===== config.mk =====
export PLATFORM = ihp-sg13g2
export DESIGN_NAME = ro_uart_tx_flat
export DESIGN_NICKNAME = d
export VERILOG_FILES = /design/src/rtl/ro_uart_tx_if.sv /design/src/rtl/ro_uart_tx.sv /design/src/flat_wrapper.sv
export SDC_FILE = /design/constraint.sdc
export NUM_CORES = 1
export LEC_CHECK = 0
export BUFFER_PORTS_ARGS = -buffer_cell sg13g2_buf_2
export CORE_ASPECT_RATIO = 0.8
export CORE_MARGIN = 22
export CORE_UTILIZATION = 37
export DETAILED_ROUTE_END_ITERATION = 6
export SLEW_MARGIN = 40
export SYNTH_ARGS = -nofsm -noshare
export SYNTH_HDL_FRONTEND = slang
export SYNTH_SLANG_ARGS = --single-unit

===== constraint.sdc =====
create_clock -name clk -period 1.4 [get_ports clk]
set_clock_uncertainty 0.05 [all_clocks]
set_input_delay 0.28 -clock clk [delete_from_list [all_inputs] [get_ports clk]]
set_output_delay 0.28 -clock clk [all_outputs]
set_load 0.05 [all_outputs]

===== src/rtl/ro_uart_tx_if.sv =====
`default_nettype none
// +--------------------------------------------------------------------+
// | ro_uart_tx_if                                                      |
// | Bundle between the K2 RO output register and the UART output stage |
// | Rev 1.0 - initial release                                          |
// +--------------------------------------------------------------------+
interface ro_uart_tx_if #(
    parameter int N     = 8,
    parameter int DEPTH = 4
);
    logic [N-1:0]                 ro_in;
    logic                         tx;
    logic                         busy;
    logic [$clog2(DEPTH+1)-1:0]   level;
    logic                         overflow;

    modport master (
        output ro_in,
        input  tx,
        input  busy,
        input  level,
        input  overflow
    );

    modport slave (
        input  ro_in,
        output tx,
        output busy,
        output level,
        output overflow
    );
endinterface
`default_nettype wire


===== src/rtl/ro_uart_tx.sv =====
`default_nettype none
// +--------------------------------------------------------------------+
// | ro_uart_tx                                                         |
// | Captures changes of K2.RO into a FIFO and sends them as 8N1 frames |
// | Rev 1.0 - initial release                                          |
// +--------------------------------------------------------------------+
module ro_uart_tx #(
    parameter int N            = 8,
    parameter int DEPTH        = 4,
    parameter int CLKS_PER_BIT = 4
) (
    input  logic            clk,
    input  logic            reset,
    ro_uart_tx_if.slave     bus
);
    localparam int AW = (DEPTH > 1) ? $clog2(DEPTH) : 1;
    localparam int LW = $clog2(DEPTH + 1);
    localparam int BW = (CLKS_PER_BIT > 1) ? $clog2(CLKS_PER_BIT) : 1;
    localparam int CW = (N > 1) ? $clog2(N) : 1;

    localparam logic [LW-1:0] c_full      = LW'(DEPTH);
    localparam logic [BW-1:0] c_baud_last = BW'(CLKS_PER_BIT - 1);
    localparam logic [CW-1:0] c_bit_last  = CW'(N - 1);

    typedef enum logic [1:0] {
        S_IDLE  = 2'd0,
        S_START = 2'd1,
        S_DATA  = 2'd2,
        S_STOP  = 2'd3
    } state_t;

    state_t          r_state, w_state_nxt;
    logic [N-1:0]    r_shift, w_shift_nxt;
    logic [BW-1:0]   r_baud,  w_baud_nxt;
    logic [CW-1:0]   r_bit,   w_bit_nxt;
    logic            r_tx,    w_tx_nxt;

    logic [N-1:0]    r_last_ro;
    logic [N-1:0]    r_mem [DEPTH];
    logic [AW-1:0]   r_wr_ptr;
    logic [AW-1:0]   r_rd_ptr;
    logic [LW-1:0]   r_level;
    logic            r_overflow;

    logic            w_change;
    logic            w_pop;
    logic            w_push_ok;
    logic            w_drop;
    logic            w_baud_end;
    logic            w_has_data;

    assign w_change   = (bus.ro_in != r_last_ro);
    assign w_has_data = (r_level != '0);
    assign w_baud_end = (r_baud == c_baud_last);
    // A full FIFO still accepts a push when the FSM frees a slot on the same edge.
    assign w_push_ok  = w_change && ((r_level != c_full) || w_pop);
    assign w_drop     = w_change && !w_push_ok;

    always_comb begin
        w_state_nxt = r_state;
        w_shift_nxt = r_shift;
        w_baud_nxt  = r_baud;
        w_bit_nxt   = r_bit;
        w_pop       = 1'b0;
        case (r_state)
            S_IDLE: begin
                if (w_has_data) begin
                    w_pop       = 1'b1;
                    w_shift_nxt = r_mem[r_rd_ptr];
                    w_baud_nxt  = '0;
                    w_state_nxt = S_START;
                end
            end
            S_START: begin
                if (w_baud_end) begin
                    w_baud_nxt  = '0;
                    w_bit_nxt   = '0;
                    w_state_nxt = S_DATA;
                end else begin
                    w_baud_nxt  = r_baud + 1'b1;
                end
            end
            S_DATA: begin
                if (w_baud_end) begin
                    w_baud_nxt  = '0;
                    w_shift_nxt = r_shift >> 1;
                    if (r_bit == c_bit_last) begin
                        w_bit_nxt   = '0;
                        w_state_nxt = S_STOP;
                    end else begin
                        w_bit_nxt   = r_bit + 1'b1;
                    end
                end else begin
                    w_baud_nxt  = r_baud + 1'b1;
                end
            end
            S_STOP: begin
                if (w_baud_end) begin
                    w_baud_nxt = '0;
                    // Chain straight into the next start bit when bytes are waiting.
                    if (w_has_data) begin
                        w_pop       = 1'b1;
                        w_shift_nxt = r_mem[r_rd_ptr];
                        w_state_nxt = S_START;
                    end else begin
                        w_state_nxt = S_IDLE;
                    end
                end else begin
                    w_baud_nxt = r_baud + 1'b1;
                end
            end
            default: begin
                w_state_nxt = S_IDLE;
            end
        endcase

        w_tx_nxt = 1'b1;
        if (w_state_nxt == S_START) begin
            w_tx_nxt = 1'b0;
        end else if (w_state_nxt == S_DATA) begin
            w_tx_nxt = w_shift_nxt[0];
        end
    end

    always_ff @(posedge clk) begin
        if (reset) begin
            r_state <= S_IDLE;
            r_shift <= '0;
            r_baud  <= '0;
            r_bit   <= '0;
            r_tx    <= 1'b1;
        end else begin
            r_state <= w_state_nxt;
            r_shift <= w_shift_nxt;
            r_baud  <= w_baud_nxt;
            r_bit   <= w_bit_nxt;
            r_tx    <= w_tx_nxt;
        end
    end

    always_ff @(posedge clk) begin
        if (reset) begin
            r_last_ro  <= '0;
            r_wr_ptr   <= '0;
            r_rd_ptr   <= '0;
            r_level    <= '0;
            r_overflow <= 1'b0;
        end else begin
            r_last_ro <= bus.ro_in;
            if (w_push_ok) begin
                r_wr_ptr <= r_wr_ptr + 1'b1;
            end
            if (w_pop) begin
                r_rd_ptr <= r_rd_ptr + 1'b1;
            end
            if (w_push_ok && !w_pop) begin
                r_level <= r_level + 1'b1;
            end else if (w_pop && !w_push_ok) begin
                r_level <= r_level - 1'b1;
            end
            if (w_drop) begin
                r_overflow <= 1'b1;
            end
        end
    end

    // Storage needs no reset; the pointers define which entries are valid.
    always_ff @(posedge clk) begin
        if (!reset && w_push_ok) begin
            r_mem[r_wr_ptr] <= bus.ro_in;
        end
    end

    assign bus.tx       = r_tx;
    assign bus.busy     = (r_state != S_IDLE);
    assign bus.level    = r_level;
    assign bus.overflow = r_overflow;

endmodule
`default_nettype wire


===== src/flat_wrapper.sv =====
// flat-port wrapper written by rule: the top's interface ports become plain ports
module ro_uart_tx_flat 
#(
    parameter int N            = 8,
    parameter int DEPTH        = 4,
    parameter int CLKS_PER_BIT = 4
)
  (clk, reset, bus_ro_in, bus_tx, bus_busy, bus_level, bus_overflow);
  ro_uart_tx_if #(.N(N), .DEPTH(DEPTH)) bus_i ();
  input  logic clk;
  input  logic reset;
  input wire logic [$bits(bus_i.ro_in)-1:0] bus_ro_in;
  output wire logic [$bits(bus_i.tx)-1:0] bus_tx;
  output wire logic [$bits(bus_i.busy)-1:0] bus_busy;
  output wire logic [$bits(bus_i.level)-1:0] bus_level;
  output wire logic [$bits(bus_i.overflow)-1:0] bus_overflow;
  assign bus_i.ro_in = bus_ro_in;
  assign bus_tx = bus_i.tx;
  assign bus_busy = bus_i.busy;
  assign bus_level = bus_i.level;
  assign bus_overflow = bus_i.overflow;
  ro_uart_tx #(.N(N), .DEPTH(DEPTH), .CLKS_PER_BIT(CLKS_PER_BIT)) u_core (.clk(clk), .reset(reset), .bus(bus_i));
endmodule

==> run_results.csv <==
group,metric,value,unit
grt,grt_max_degree,17,
yosys,synth_comb_area_leader,"multiplexers",
clock_tree,cts_root_buffer,"buf_8",
setup_path,crit_arrival,0.93,ns
grt,grt_pass1_vias,2505,
timing,setup-tns-final,0,ns
power_and_ir_drop,combinationalPowerShare,0.186,
grt,gr-usage-all-layers,0.0480,
power_and_ir_drop,p_sw_frac,0.214,
yosys,synth_area,5970,sq um
final_layout,layout_common_cells,"66 x dfrbpq_1, 66 x tiehi, 40 x mux2_1",
detailed_routing,drtIter0Drc,109,
clock_tree,htreeDepth,4,
clock_tree,clockBufferDepth,2,
power_and_ir_drop,vdd_drop_max,0.00863,V
clock_tree,numCtsBuffers,17,
grt,antenna_found_initial,0,
yosys,synth_top_area_cell,"dfrbpq_1",
floorplanning,ios,16,
power_and_ir_drop,internal_power,5610,uW
clock_tree,cts_tree,"done",
final_layout,nNetsFinal,419,
final_layout,drive_gt1_frac,0.109,
yosys,synth_area_leaders,"dfrbpq_1 54%, mux2_1 12%, mux4_1 5.1%",
placement,place_hpwl,6.87,mm
hold_path,min_path_type,"in -> reg",
detailed_routing,wirelength,9.67,mm
yosys,ys_seq_area_frac,0.542,
detailed_routing,highest_layer,"Metal4",
power_and_ir_drop,clock_power_share,0.342,
timing,post-route-period-util,0.902,
setup_path,endpoint_kind,"output port",
clock_tree,clk_pin_slew,0.03,ns
timing,slew_headroom,0.859,
floorplanning,row_count,29,
grt,grt_first_pass_wirelength,15.4,mm
setup_path,cp_data_required_time,1.07,ns
detailed_routing,via_count,2354,
timing,drv_fanout,1,
setup_path,path_class,"reg -> out",
final_layout,instances_no_fill,421,
detailed_routing,metal3_length,4.13,mm
final_layout,fill_cells,879,
yosys,synth_xor_area_frac,0.0267,
setup_path,start_kind,"register",
timing,rsz0062_at_grt,"false",
detailed_routing,ant_nets,0,
run_status,violations,"max-fanout violations",
timing,min_period,1.26,ns
detailed_routing,drt_pass1_iterations,4,
clock_tree,clk_latency,0.29,ns
yosys,synth_warnings,1,
detailed_routing,wl_per_cell,23.0,um
run_status,status,"complete, but fails checks",
floorplanning,taps,0,
yosys,synth_compound_area_frac,0.0805,
detailed_routing,wl_metal2,5.40,mm
yosys,syn-instance-count,288,
placement,io_buffers,15,
yosys,synth_top_area_share,0.542,
timing,slew_viol_final,0,
final_layout,multiInputGateArea,2490,sq um
yosys,synth_simple_gate_area_frac,0.136,
yosys,yosys_register_bits,66,
clock_tree,cts_sinks,66,
power_and_ir_drop,leakage,0.545,uW
power_and_ir_drop,power.density,942,nW/um^2
run,drv_cap,0,
power_and_ir_drop,power_frac_seq,0.473,
setup_path,crit_path_max_fanout,5,
detailed_routing,drc,0,
final_layout,register_area,3230,sq um
placement,post-place-cells,389,
floorplanning,fp.dieH,158,um
final_layout,area_delta_synth_final,27.1,%
power_and_ir_drop,switchingPower,1530,uW
yosys,synthDistinctLibCells,34,
yosys,synth_mux_area_frac,0.173,
grt,grt_overflow,0,
floorplanning,start_util,0.385,
timing,hold_violations,0,
final_layout,diodes,0,
timing,worst_slew_pin_slew,0.355,ns
placement,gp_congestion,0.474,
yosys,ys.flop_type,"dfrbpq_1",
detailed_routing,viasPerCell,5.59,
timing,setup_viol_count_final,0,
floorplanning,core-area,15500,sq um
yosys,syn_avg_cell_area,20.7,sq um
floorplanning,die_w,186,um
clock_tree,ctsHoldBuffers,0,
detailed_routing,wl_metal4,136,um
timing,fmax,792,MHz
floorplanning,dieArea,29300,sq um
## synthesized netlist by cell type (4+ instances only)
cell and n:
nand3_1 4, mux4_1 8, buf_4 4, xnor2_1 10, nor4_1 6, inv_1 8
o21ai_1 10, a21oi_1 22, nor2_1 19, dfrbpq_1 66, and3_1 4, nand4_1 7
buf_1 11, mux2_1 40, nand2b_1 9, a22oi_1 10, nand2_1 10, nor2b_1 10
## critical path, stage by stage (launching register included)
cell and delay, ns:
dfrbpq_1 0.20, nor2_2 0.11, buf_1 0.13, inv_1 0.06, buf_2 0.14
## registers in the layout (all words and copies together), names as in the netlist, named ones only
register and flops:
u_core.bus.level 3, u_core.bus.overflow 1, u_core.bus.tx 1, u_core.r_baud 2, u_core.r_bit 3, u_core.r_last_ro 8
u_core.r_mem 32, u_core.r_rd_ptr 2, u_core.r_shift 8, u_core.r_state 2, u_core.r_wr_ptr 2
## cell families (layout without fill, tap and decap cells)
group,count (synthesis),count (layout)
AOI/OAI and AO/OA,48,48
DFF,66,66
buffers and inverters,27,95
muxes,48,48
other,1,66
and+or+nand+nor,87,87
xor gates and xnor gates,11,11
## worst paths after layout
| kind | startpoint | endpoint | slack (ns) | depth (start not counted) |
|---|---|---|---|---|
| worst min register to register | u_core.bus.overflow$_SDFFE_PP0P_ | u_core.bus.overflow$_SDFFE_PP0P_ | 0.24 | 2 |
| worst max-delay path | u_core.r_state[0]$_SDFF_PP0_ | bus_busy | 0.14 | 4 |
| worst max register to register | u_core.r_baud[1]$_SDFFE_PP0P_ | u_core.r_mem[1][1]$_DFFE_PP_ | 0.14 | 6 |
| worst min-delay path | reset | u_core.r_wr_ptr[1]$_SDFFE_PP0P_ | 0.22 | 4 |
## through the flow
| step | util | setup WS [ns] | power, uW | hold WS, ns | instance area [sq um] |
|---|---|---|---|---|---|
| floorplan | - | 0.0879 | 4360 | 0.249 | 6440 |
| global placement | 0.434 | 0.0244 | 4680 | 0.237 | 6740 |
| detailed placement | 0.434 | 0.0153 | 4710 | 0.234 | 6740 |
| CTS | 0.488 | 0.0656 | 7190 | 0.198 | 7570 |
| global route | 0.489 | 0.0359 | 7420 | 0.225 | 7580 |
| finish | 0.489 | 0.138 | 7150 | 0.219 | 7580 |
## cell type report
cell class	instances	area share
flip-flops and latches	66	0.426
multi-input cells	194	0.328
clock buffers	17	0.0988
repair buffers	56	0.0677
tie cells	66	0.0632
clock inverters	14	0.0100
inverters	8	0.00574
## layer usage
| layer | up-vias | track usage |
|---|---|---|
| Metal1 | 1282 | - |
| Metal2 | 1042 | 0.122 |
| Metal3 | 30 | 0.0758 |
| Metal4 | 0 | 0 |
| Metal5 | - | 0 |
## power by group through the flow
stage / Combinational [uW] / Sequential [uW] / Clock, uW
CTS: 1330 / 3380 / 2480
finish: 1330 / 3380 / 2440
global route: 1450 / 3420 / 2560
global placement: 1290 / 3390 / 0
detailed placement: 1310 / 3400 / 0
floorplan: 984 / 3380 / 0
## repair_timing
| item | 4_1_cts | 5_1_grt |
|---|---|---|
| gates resized for setup | 0 | 3 |
| setup buffers | 0 | 1 |
| setup endpoints to repair | 0 | 13 |
(Power assumes the default switching activity.)
